[src/rtl/ro_puf_pkg.sv]
// Shared types and defaults for the ring-oscillator PUF measurement blocks.
package ro_puf_pkg;

  localparam int CHAL_W     = 8;
  localparam int DEF_WINDOW = 256;
  localparam int DEF_SETTLE = 4;
  localparam int DEF_CNT_W  = 10;

  typedef enum logic [2:0] {
    IDLE,
    SETTLE_A,
    COUNT_A,
    SETTLE_B,
    COUNT_B,
    COMPARE,
    DONE
  } state_t;

endpackage

[src/rtl/ro_edge_counter.sv]
// Synchronizes an asynchronous oscillator output and counts its rising edges
// into a saturating counter with synchronous clear and count enable.
module ro_edge_counter #(
  parameter int CNT_W       = 10,
  parameter int SYNC_STAGES = 2
) (
  input  logic             clk,
  input  logic             rst_n,
  input  logic             ro_in,
  input  logic             clr,
  input  logic             en,
  output logic [CNT_W-1:0] cnt
);

  logic [SYNC_STAGES-1:0] sync_q;
  logic                   synced;
  logic                   synced_d;
  logic                   rise;

  assign synced = sync_q[SYNC_STAGES-1];
  assign rise   = synced & ~synced_d;

  always_ff @(posedge clk or negedge rst_n) begin
    if (!rst_n) begin
      sync_q   <= '0;
      synced_d <= 1'b0;
    end else begin
      sync_q   <= {sync_q[SYNC_STAGES-2:0], ro_in};
      synced_d <= synced;
    end
  end

  // Saturate rather than wrap so a very fast oscillator never reads as slow.
  always_ff @(posedge clk or negedge rst_n) begin
    if (!rst_n) begin
      cnt <= '0;
    end else if (clr) begin
      cnt <= '0;
    end else if (en && rise && (cnt != {CNT_W{1'b1}})) begin
      cnt <= cnt + CNT_W'(1);
    end
  end

endmodule

[src/rtl/ro_puf_response_gen.sv]
// Response generator for the F2G ring-oscillator PUF: measures each challenge
// against its complement and assembles a RESP_BITS-wide response word.
module ro_puf_response_gen
  import ro_puf_pkg::*;
#(
  parameter int WINDOW      = DEF_WINDOW,
  parameter int SETTLE      = DEF_SETTLE,
  parameter int CNT_W       = DEF_CNT_W,
  parameter int RESP_BITS   = 16,
  parameter int SYNC_STAGES = 2
) (
  input  logic                 clk,
  input  logic                 rst_n,
  input  logic                 start,
  input  logic [CHAL_W-1:0]    chal_seed,
  input  logic                 s_cfg,
  input  logic                 ro_out,
  output logic                 ro_enable,
  output logic                 ro_s,
  output logic [CHAL_W-1:0]    ro_c,
  output logic                 busy,
  output logic [RESP_BITS-1:0] resp,
  output logic [RESP_BITS-1:0] resp_tie,
  output logic                 resp_valid,
  input  logic                 resp_ready,
  output state_t               dbg_state
);

  localparam int TMR_W = $clog2(((WINDOW > SETTLE) ? WINDOW : SETTLE) + 1);

  state_t            state, state_d;
  logic [TMR_W-1:0]  tmr;
  logic [CHAL_W-1:0] seed, idx;
  logic [CNT_W-1:0]  cnt_live, cnt_a;
  logic              phase_end, cnt_clr, cnt_en;

  assign dbg_state = state;
  assign cnt_clr   = ((state == SETTLE_A) || (state == SETTLE_B)) && phase_end;
  assign cnt_en    = (state == COUNT_A) || (state == COUNT_B);

  ro_edge_counter #(
    .CNT_W       (CNT_W),
    .SYNC_STAGES (SYNC_STAGES)
  ) u_cnt (
    .clk   (clk),
    .rst_n (rst_n),
    .ro_in (ro_out),
    .clr   (cnt_clr),
    .en    (cnt_en),
    .cnt   (cnt_live)
  );

  always_comb begin
    phase_end = 1'b0;
    case (state)
      SETTLE_A, SETTLE_B: phase_end = (tmr == TMR_W'(SETTLE - 1));
      COUNT_A, COUNT_B:   phase_end = (tmr == TMR_W'(WINDOW - 1));
      default:            phase_end = 1'b0;
    endcase
  end

  // Handshake: resp/resp_tie are held while resp_valid is high; the word is
  // transferred on a clock edge where resp_valid && resp_ready, after which
  // resp_valid drops and the block returns to IDLE.
  always_comb begin
    state_d = state;
    case (state)
      IDLE:     if (start) state_d = SETTLE_A;
      SETTLE_A: if (phase_end) state_d = COUNT_A;
      COUNT_A:  if (phase_end) state_d = SETTLE_B;
      SETTLE_B: if (phase_end) state_d = COUNT_B;
      COUNT_B:  if (phase_end) state_d = COMPARE;
      COMPARE:  state_d = (idx == CHAL_W'(RESP_BITS - 1)) ? DONE : SETTLE_A;
      DONE:     if (resp_valid && resp_ready) state_d = IDLE;
      default:  state_d = IDLE;
    endcase
  end

  always_ff @(posedge clk or negedge rst_n) begin
    if (!rst_n) begin
      state      <= IDLE;
      tmr        <= '0;
      seed       <= '0;
      idx        <= '0;
      cnt_a      <= '0;
      ro_enable  <= 1'b0;
      ro_s       <= 1'b0;
      ro_c       <= '0;
      busy       <= 1'b0;
      resp       <= '0;
      resp_tie   <= '0;
      resp_valid <= 1'b0;
    end else begin
      state <= state_d;
      tmr   <= (state_d == state) ? tmr + TMR_W'(1) : '0;
      busy  <= (state_d != IDLE);
      case (state)
        IDLE: if (start) begin
          seed     <= chal_seed;
          ro_s     <= s_cfg;
          ro_c     <= chal_seed;
          idx      <= '0;
          resp     <= '0;
          resp_tie <= '0;
        end
        SETTLE_A: if (phase_end) ro_enable <= 1'b1;
        COUNT_A: if (phase_end) begin
          ro_enable <= 1'b0;
          ro_c      <= ~(seed ^ idx);
        end
        SETTLE_B: begin
          // The A window is closed and the counter is not cleared until the
          // end of this phase, so the first cycle holds the final A count.
          if (tmr == '0) cnt_a <= cnt_live;
          if (phase_end) ro_enable <= 1'b1;
        end
        COUNT_B: if (phase_end) ro_enable <= 1'b0;
        COMPARE: begin
          for (int b = 0; b < RESP_BITS; b++) begin
            if (idx == CHAL_W'(b)) begin
              resp[b]     <= (cnt_a > cnt_live);
              resp_tie[b] <= (cnt_a == cnt_live);
            end
          end
          if (idx != CHAL_W'(RESP_BITS - 1)) begin
            idx  <= idx + CHAL_W'(1);
            ro_c <= seed ^ (idx + CHAL_W'(1));
          end
        end
        DONE: begin
          if (resp_valid && resp_ready) begin
            resp_valid <= 1'b0;
            ro_s       <= 1'b0;
          end else begin
            resp_valid <= 1'b1;
          end
        end
        default: ;
      endcase
    end
  end

endmodule

[config.mk]
export PLATFORM = ihp-sg13g2
export DESIGN_NAME = ro_puf_response_gen
export DESIGN_NICKNAME = d
export VERILOG_FILES = /design/src/rtl/ro_puf_pkg.sv /design/src/rtl/ro_edge_counter.sv /design/src/rtl/ro_puf_response_gen.sv
export SDC_FILE = /design/constraint.sdc
export NUM_CORES = 1
export LEC_CHECK = 0
export ABC_CLOCK_PERIOD_IN_PS = 1700
export BUFFER_PORTS_ARGS = -buffer_cell sg13g2_buf_2
export CORE_ASPECT_RATIO = 1.75
export CORE_MARGIN = 17
export CORE_UTILIZATION = 32
export DETAILED_ROUTE_END_ITERATION = 8
export PLACE_DENSITY = 0.52
export SETUP_SLACK_MARGIN = 0.02
export SLEW_MARGIN = 25
export SYNTH_ARGS = -nofsm -noshare
export SYNTH_HDL_FRONTEND = slang
export SYNTH_SLANG_ARGS = --single-unit
[constraint.sdc]
create_clock -name clk -period 1.7 [get_ports clk]
set_input_delay 0.255 -clock clk [delete_from_list [all_inputs] [get_ports clk]]
set_output_delay 0.255 -clock clk [all_outputs]
set_load 0.005 [all_outputs]
==> impl_results.md, run 1 <==
* Die area at 0.0408 mm^2
* Distinct cells, synth at 35
* Fin crit period at 1.48 ns
* Startpoint Class: flip-flop
* Area contributors post-synth: dfrbpq_1 (52%), mux2_1 (6.5%), o21ai_1 (4.6%), nor2_1 (3.7%), nand2_1 (3.5%)
* CTS H-tree lvls at 4
* Clock latency on the worst-skew pair at 0.30 ns
* First-pass GRT wire length at 27.0 mm
* Most common cell after layout, fill and taps aside: dfrbpq_1
* Detailed-routing wirelength on Metal2 at 9.79 mm
* Critical path, cell by cell: nor2b_2 > nor4_2 > and4_2 > a221oi_1 > a221oi_1 > buf_2 > buf_2 > mux2_2
* Critical path's largest stage delay at 0.23 ns
* 1st-pass router iterations at 4
* Final Max Slew Viols at 0
* RR Startpoint: u_cnt.cnt[5]
* Synth Net Count at 517
* Vias at 3816
* Setup repair after global routing missed its margin: no
* Initial Util at 32.9%
* Power Density at 710 mW/mm^2
* CP required at 1.88 ns
* Final WS setup at 0.223 ns
* Final Hold Viols at 0
* Area post-placement at 0.00950 mm^2
* Area share of the leading cell type in the synthesized netlist at 52.3%
* Number of tapcells at 0
* Peak VDD IR at 11.4 mV
* Hold Path Class: in2reg
* Post-DP HPWL at 13.7 mm
* Input/output buffers at 60
* Total chip power at 7.30 mW
* Number of global-route vias before repair at 4002
* Total core area at 0.0271 mm^2
* Worst-Margin Slew at 0.371 ns
* Final instance area at 0.0103 mm^2
* Most frequent cells in the layout: dfrbpq_1 (95), buf_2 (68), buf_1 (49)
* DP Worst Slack at 0.112 ns
* DRT iter0 DRCs at 171
* Synthesis warning total at 1
* Clock slew at reported path FFs at 0.03 ns
* Die X at 160 um
* Post-DRT Antenna Nets at 0
* CP max FO at 8
* Initial antenna violation count at 0
* Leakage power at 1100 nW
* Largest delay contributor family on the critical path: simple AND/OR/NAND/NOR gates
* CTS resizes at 0
* Layout cell share with drive strength beyond 1 at 17.3%
* Aggregate negative setup slack at 0 ns
* Dominant synthesized flop cell: dfrbpq_1
* Crit Path Category: reg2reg
* Post-Syn Instances at 503
* Max-cap viol count at 0
* Nets@finish at 616
* Clock skew at 0.00703 ns
* Diode count at 0
* Num ports at 61
* Residual DRC count at 0
* Crit. Startpoint: u_cnt.cnt[5]
* Syn_area_per_cell at 17.7 um^2
* #FFs+latches synth at 95
* WL/cell at 28.8 um
* Final wirelength at 17.3 mm
* Gpl congestion at 0.479
* CTS tree: done
* Worst EP arrival at 1.66 ns
* Layout area overhead at 15.4%
* Sum of buffers and inverters on the critical path at 2
* Vias per inst at 6.35
* Slowest cell on the critical path: and4_2
* Clock Sinks at 95
* Total gr overflow at 0
* Yosys top cell by area: dfrbpq_1
* Failing checks: max-fanout violations
* Synthesized area at 0.00891 mm^2
* Max-fanout violation count at 1
* Clk buf depth at 2
* Total clock buffers created by CTS at 17
* Die height at 255 um
* Final period util at 86.9%
* Min-delay src: s_cfg
* DR WL Metal3 at 7.27 mm
* Seq/Total Area, Yosys at 52.3%
* Largest net degree at the start of global routing at 17
* Status: complete, but fails checks
* Rel. slew slack at 85.2%
* F_max at 677 MHz
* GRT Overall Usage at 5.88%
* Final setup fails at 0
* Root buf cell: buf_8
* # rows at 57
* Metal4 WL at 254 um
* CP Capture Type: flip-flop
## cells by family after synthesis
group                     Yosys count  share of synthesized area (%)
buffers and inverters              51                           5.15
DFF                                95                           52.3
and+or+nand+nor                   213                           21.3
xor gates and xnor gates           25                           4.07
muxes                              42                           8.76
AOI/OAI and AO/OA                  77                           8.41
## routing by layer
metal | global-route usage [%] | part of all wire (%) | vias to the layer above
Metal5 | 0 | 0 | -
Metal4 | 0.132 | 1.5 | 0
Metal1 | - | - | 2001
Metal2 | 15.6 | 57 | 1772
Metal3 | 8.56 | 42 | 43
## stage by stage
step | hold WS [ns] | util [%] | std cells
after floorplan | 0.184 | - | 503
after global placement | 0.187 | 35.1 | 581
after detailed placement | 0.191 | 35.1 | 581
after CTS | 0.0301 | 37.8 | 599
after global routing | 0.0909 | 37.9 | 601
final | 0.116 | 37.9 | 601
## cells in the mapped netlist (all sizes together), types with 3 or more instances
library cell,count
dfrbpq,95
nor2,46
o21ai,45
nand2,44
mux2,42
buf,40
nand3,27
nor3,22
a21oi,18
and2,18
nor2b,17
xnor2,14
inv,11
xor2,11
nand2b,9
nor4,8
nand4,7
a221oi,5
a22oi,5
a21o,4
nand3b,4
and3,3
and4,3
## flip-flops by register name, summed over array words and instances, names as in the netlist
signal,cells
u_cnt.sync_q,2
ro_s,1
resp_valid,1
busy,1
dbg_state,3
tmr,9
idx,8
resp_tie,16
u_cnt.cnt,10
seed,8
resp,16
cnt_a,10
ro_c,8
ro_enable,1
u_cnt.synced_d,1
## worst min-delay path: cells and delay by family
kind	cells	cell delay, ns
and+or+nand+nor	1	0.03
AOI/OAI and AO/OA	1	0.04
buffers and inverters	1	0.06
## path summary, 6_finish.rpt
check / cells after the start / end / slack [ns]
worst min-delay path: 3 / ro_s / 0.12
min in group asynchronous: 1 / tmr[2] / 0.22
worst max register to register: 8 / resp[8] / 0.22
max in group asynchronous: 3 / u_cnt.cnt[7] / 1.00
worst min register to register: 0 / u_cnt.sync_q[1] / 0.20
worst max-delay path: 8 / resp[8] / 0.22
## repair_timing
item | 4_1_cts | 5_1_grt
setup buffers | 0 | 1
endpoints found under the hold margin | 0 | 1
setup endpoints to repair | 0 | 8
hold buffers | 0 | 1
## where the power goes
| part | internal (mW) | switching, mW |
|---|---|---|
| clock | 1.41 | 0.672 |
| sequential | 3.55 | 0.205 |
| combinational | 0.679 | 0.782 |
## final cells by class
type	instances	area, um^2
timing repair buffer	120	1020
fill	1737	16800
inverter	11	59.9
sequential	95	4650
multi-input combinational	357	3790
clock buffer	17	749
clock inverter	1	5.44
Note: power is estimated with default switching activity, not from simulation.
==> inputs of run 2 (changes only) <==
--- a/config.mk
+++ b/config.mk
@@ -11,7 +11,7 @@
 export CORE_MARGIN = 17
 export CORE_UTILIZATION = 32
 export DETAILED_ROUTE_END_ITERATION = 8
-export PLACE_DENSITY = 0.52
+export PLACE_DENSITY = 0.6
 export SETUP_SLACK_MARGIN = 0.02
 export SLEW_MARGIN = 25
 export SYNTH_ARGS = -nofsm -noshare
==> impl_results.md, run 2 (synthesized netlist as in run 1, its figures left out) <==
* Clock Sinks at 95
* Hold Path Class: in2reg
* Failing checks: max-fanout violations
* Clock slew at reported path FFs at 0.03 ns
* Layout Utilization at 37.8%
* Vias per inst at 6.47
* Num ports at 61
* Setup repair after global routing missed its margin: no
* Number of global-route vias before repair at 3847
* Cell total after placement at 579
* Layout area overhead at 15.0%
* Root buf cell: buf_8
* DRT iter0 DRCs at 215
* Final wirelength at 16.6 mm
* Most common cell after layout, fill and taps aside: dfrbpq_1
* # rows at 57
* Sequential share of power at 51.5%
* Largest net degree at the start of global routing at 17
* R2R setup slack at 0.18 ns
* CTS H-tree lvls at 4
* Final Max Slew Viols at 0
* Switching part of the total at 22.5%
* Worst-Margin Slew at 0.360 ns
* 1st-pass router iterations at 4
* Die area at 0.0408 mm^2
* Clock latency on the worst-skew pair at 0.30 ns
* F_max at 656 MHz
* Total clock buffers created by CTS at 17
* Number of tapcells at 0
* Fin crit period at 1.52 ns
* Startpoint Class: flip-flop
* Die height at 255 um
* Die X at 160 um
* Post-DRT Antenna Nets at 0
* Status: complete, but fails checks
* Comb pwr share at 20.1%
* WHS Path Cells at 1
* Layout cell share with drive strength beyond 1 at 16.9%
* CP required at 1.88 ns
* Peak VDD IR at 7.75 mV
* Post-DP HPWL at 13.2 mm
* Rel. slew slack at 85.6%
* RR Startpoint: u_cnt.cnt[5]
* Diode count at 0
* Cell Count, Final, Fillers Out at 599
* Internal power at 5.63 mW
* Vias at 3876
* Most frequent cells in the layout: dfrbpq_1 (95), buf_2 (66), buf_1 (51)
* CP Capture Type: flip-flop
* Final period util at 89.7%
* Leakage power at 1110 nW
* Clock power share at 28.4%
* Final Hold Viols at 0
* Reg2Reg Depth at 7
* Aggregate negative setup slack at 0 ns
* Min-delay src: ro_out
* First-pass GRT wire length at 25.9 mm
* Initial Util at 32.9%
* Worst EP arrival at 1.70 ns
* Initial antenna violation count at 0
* CP max FO at 8
* Final setup fails at 0
* Input/output buffers at 60
* Top Registers: resp x16, resp_tie x16
* Psw at 1.63 mW
* Total core area at 0.0271 mm^2
* Residual DRC count at 0
* Total gr overflow at 0
* Clock skew at 0.00848 ns
* Max-cap viol count at 0
* CTS tree: done
* Worst R2R End: resp[12]
* Crit Path Category: reg2reg
* Clk buf depth at 2
* Power Density at 709 mW/mm^2
* WL/cell at 27.7 um
* Max-fanout violation count at 1
* GRT Overall Usage at 5.64%
* Gpl congestion at 0.479
* Nets@finish at 614
* Hold Path Sink: u_cnt.sync_q[0]
-- run 2: cell count changes in the layout (fill, tap and decap cells not counted), sizes merged --
cell and delta:
buf -1, dlygate4sd3 -1
-- run 2: final cells by class --
cell class	count	area (um^2)
fillers	1728	16900
flip-flops and latches	95	4650
multi-input cells	357	3790
repair buffers	118	983
clock buffers	17	749
inverters	11	59.9
clock inverters	1	5.44
-- run 2: how the worst max path moves through the flow --
stage                             from  endpoint  slack [ns]  cells after the start
after floorplan           u_cnt.cnt[5]   resp[0]        0.35                      8
after global placement    u_cnt.cnt[8]   resp[0]        0.20                      7
after detailed placement  u_cnt.cnt[5]   resp[4]        0.18                      7
after CTS                 u_cnt.cnt[5]  resp[12]        0.16                      7
after global routing      u_cnt.cnt[5]  resp[12]        0.05                      7
final                     u_cnt.cnt[5]  resp[12]        0.18                      7
-- run 2: layer usage --
metal   vias up  part of all wire, %  GRT usage, %  routed length [um]
Metal1     2003                    -             -                   -
Metal2     1806                   55          14.9                9140
Metal3       67                   42          8.35                7030
Metal4        0                  2.5        0.0880                 414
Metal5        -                    0             0                   0
-- run 2: per-stage QoR --
| step | setup WS, ns | cell area (um^2) | hold slack [ns] | power [mW] |
|---|---|---|---|---|
| 6_report | 0.175 | 10200 | 0.0447 | 7.27 |
| 5_1_grt | 0.0451 | 10200 | 0.000113 | 7.60 |
| 4_1_cts | 0.162 | 10200 | 0.0267 | 7.33 |
| 3_5_place_dp | 0.176 | 9480 | 0.190 | 5.24 |
| 3_3_place_gp | 0.200 | 9480 | 0.190 | 5.21 |
| 2_1_floorplan | 0.352 | 8910 | 0.184 | 4.76 |
-- run 2: what timing repair did --
action | in CTS | in global routing
setup endpoints to repair | 0 | 8
gates resized for setup | 0 | 0
hold buffers | 0 | 0
setup buffers | 0 | 2
-- run 2: power groups by stage --
stage / registers (mW) / logic [mW] / clock network [mW]
after global routing: 3.78 / 1.64 / 2.18
after detailed placement: 3.77 / 1.47 / 0
after global placement: 3.76 / 1.45 / 0
final: 3.74 / 1.46 / 2.06
after CTS: 3.74 / 1.49 / 2.10
after floorplan: 3.69 / 1.07 / 0
-- run 2: critical path, cell delays in order, from the launching register on --
cell and delay [ns]:
dfrbpq_1 0.22, nor2b_2 0.11, nor4_2 0.17, and4_2 0.23, a221oi_1 0.09, a221oi_1 0.26
buf_2 0.19, mux2_2 0.12
==> inputs of run 3 (changes only) <==
--- a/config.mk
+++ b/config.mk
@@ -9,9 +9,9 @@
 export BUFFER_PORTS_ARGS = -buffer_cell sg13g2_buf_2
 export CORE_ASPECT_RATIO = 1.75
 export CORE_MARGIN = 17
-export CORE_UTILIZATION = 32
+export CORE_UTILIZATION = 47
 export DETAILED_ROUTE_END_ITERATION = 8
-export PLACE_DENSITY = 0.6
+export PLACE_DENSITY = 0.79
 export SETUP_SLACK_MARGIN = 0.02
 export SLEW_MARGIN = 25
 export SYNTH_ARGS = -nofsm -noshare
==> impl_results.md, run 3 (synthesized netlist as in run 1, its figures left out) <==
* Status: complete, but fails checks
* Failing checks: max-fanout violations
* CP Capture Type: flip-flop
* GRT Overall Usage at 7.42%
* CTS tree: done
* Setup bufs post-CTS at 0
* Initial Util at 48.4%
* Worst-Margin Slew at 0.352 ns
* Fin crit period at 1.57 ns
* R2R setup slack at 0.13 ns
* Post-DRT Antenna Nets at 0
* Final Hold Viols at 0
* Diode count at 0
* Clock skew at 0.0126 ns
* Setup repair after global routing missed its margin: no
* Total clock buffers created by CTS at 17
* Power Density at 712 mW/mm^2
* Final Max Slew Viols at 0
* Min-delay src: ro_out
* Startpoint Class: flip-flop
* Initial antenna violation count at 0
* 1st-pass router iterations at 4
* Leakage power at 580 nW
* Aggregate negative setup slack at 0 ns
* Nets@finish at 606
* Worst R2R End: resp[12]
* Final setup fails at 0
* WHS Path Cells at 1
* Input/output buffers at 60
* Vias at 3824
* Die area at 0.0298 mm^2
* Num ports at 61
* Die X at 138 um
* CTS Hold Bufs at 0
* RR Startpoint: u_cnt.cnt[5]
* Total gr overflow at 0
* Die height at 216 um
* Final instance area at 0.0102 mm^2
* CTS resizes at 0
* DRT iter0 DRCs at 190
* Largest net degree at the start of global routing at 17
* Hold Path Class: in2reg
* Final period util at 92.2%
* Number of tapcells at 0
* # rows at 47
* CP required at 1.88 ns
* Number of global-route vias before repair at 3869
* Rel. slew slack at 86.0%
* Clock slew at reported path FFs at 0.03 ns
* Crit Path Category: reg2reg
* Max-fanout violation count at 1
* Most frequent cells in the layout: dfrbpq_1 (95), buf_2 (65), nor2_1 (46)
* Worst EP arrival at 1.75 ns
* Final wirelength at 15.7 mm
* Hold Path Sink: u_cnt.sync_q[0]
* Max-cap viol count at 0
* Clk buf depth at 2
* Root buf cell: buf_8
* Worst hold slack at 0.0457 ns
* Post-DP HPWL at 12.1 mm
* Total core area at 0.0184 mm^2
* Layout cell share with drive strength beyond 1 at 16.9%
* Fill cells at 979
* Clock Sinks at 95
* F_max at 638 MHz
* Area post-placement at 0.00943 mm^2
* Most common cell after layout, fill and taps aside: dfrbpq_1
* Gpl congestion at 0.497
* CTS H-tree lvls at 4
* WL/cell at 26.6 um
* Residual DRC count at 0
* Peak VDD IR at 7.61 mV
* First-pass GRT wire length at 25.3 mm
* Reg2Reg Depth at 7
* Top Registers: resp x16, resp_tie x16
* CP max FO at 8
* Clock latency on the worst-skew pair at 0.30 ns
* Vias per inst at 6.47
* Layout area overhead at 14.4%
-- run 3: cell types whose count changed in the layout (fill, tap and decap cells not counted) --
cell	delta
buf_2	-1
buf_1	-7
-- run 3: worst max-delay path: stages, from the launching register on --
cell and delay [ns]:
dfrbpq_1 0.22, nor2b_2 0.12, nor4_2 0.18, and4_2 0.24
a221oi_1 0.10, a221oi_1 0.28, buf_2 0.19, mux2_2 0.12
-- run 3: final cells by class --
class	count	area (um^2)	share of cell area [%]
sequential	95	4650	45.7
multi-input combinational	357	3790	37.2
timing repair buffer	110	924	9.07
clock buffer	17	749	7.36
inverter	11	59.9	0.588
clock inverter	1	5.44	0.0534
-- run 3: layer usage --
metal / up-vias / track usage [%] / wire length (um)
Metal2: 1777 / 20.8 / 9260
Metal5: - / 0 / 0
Metal3: 57 / 10.2 / 6260
Metal4: 0 / 0 / 210
Metal1: 1990 / - / -
-- run 3: how the worst max path moves through the flow --
| stage | start | end | slack (ns) | depth (start not counted) |
|---|---|---|---|---|
| after detailed placement | u_cnt.cnt[8] | resp[0] | 0.14 | 7 |
| after global routing | idx[1] | tmr[2] | 0.03 | 7 |
| after global placement | u_cnt.cnt[8] | resp[4] | 0.19 | 7 |
| after CTS | u_cnt.cnt[7] | resp[12] | 0.09 | 7 |
| after floorplan | u_cnt.cnt[5] | resp[0] | 0.35 | 8 |
| final | u_cnt.cnt[5] | resp[12] | 0.13 | 7 |
-- run 3: power breakdown --
| part | internal [mW] | total [mW] | switching (mW) |
|---|---|---|---|
| combinational | 0.667 | 1.45 | 0.785 |
| sequential | 3.55 | 3.75 | 0.200 |
| clock | 1.41 | 2.05 | 0.643 |
-- run 3: through the flow --
stage / util, % / setup WS, ns / instances / power, mW
3_3_place_gp: 51.2 / 0.192 / 573 / 5.17
2_1_floorplan: - / 0.352 / 503 / 4.76
5_1_grt: 55.3 / 0.0256 / 591 / 7.55
4_1_cts: 55.3 / 0.0880 / 591 / 7.29
3_5_place_dp: 51.2 / 0.139 / 573 / 5.21
6_report: 55.3 / 0.132 / 591 / 7.25
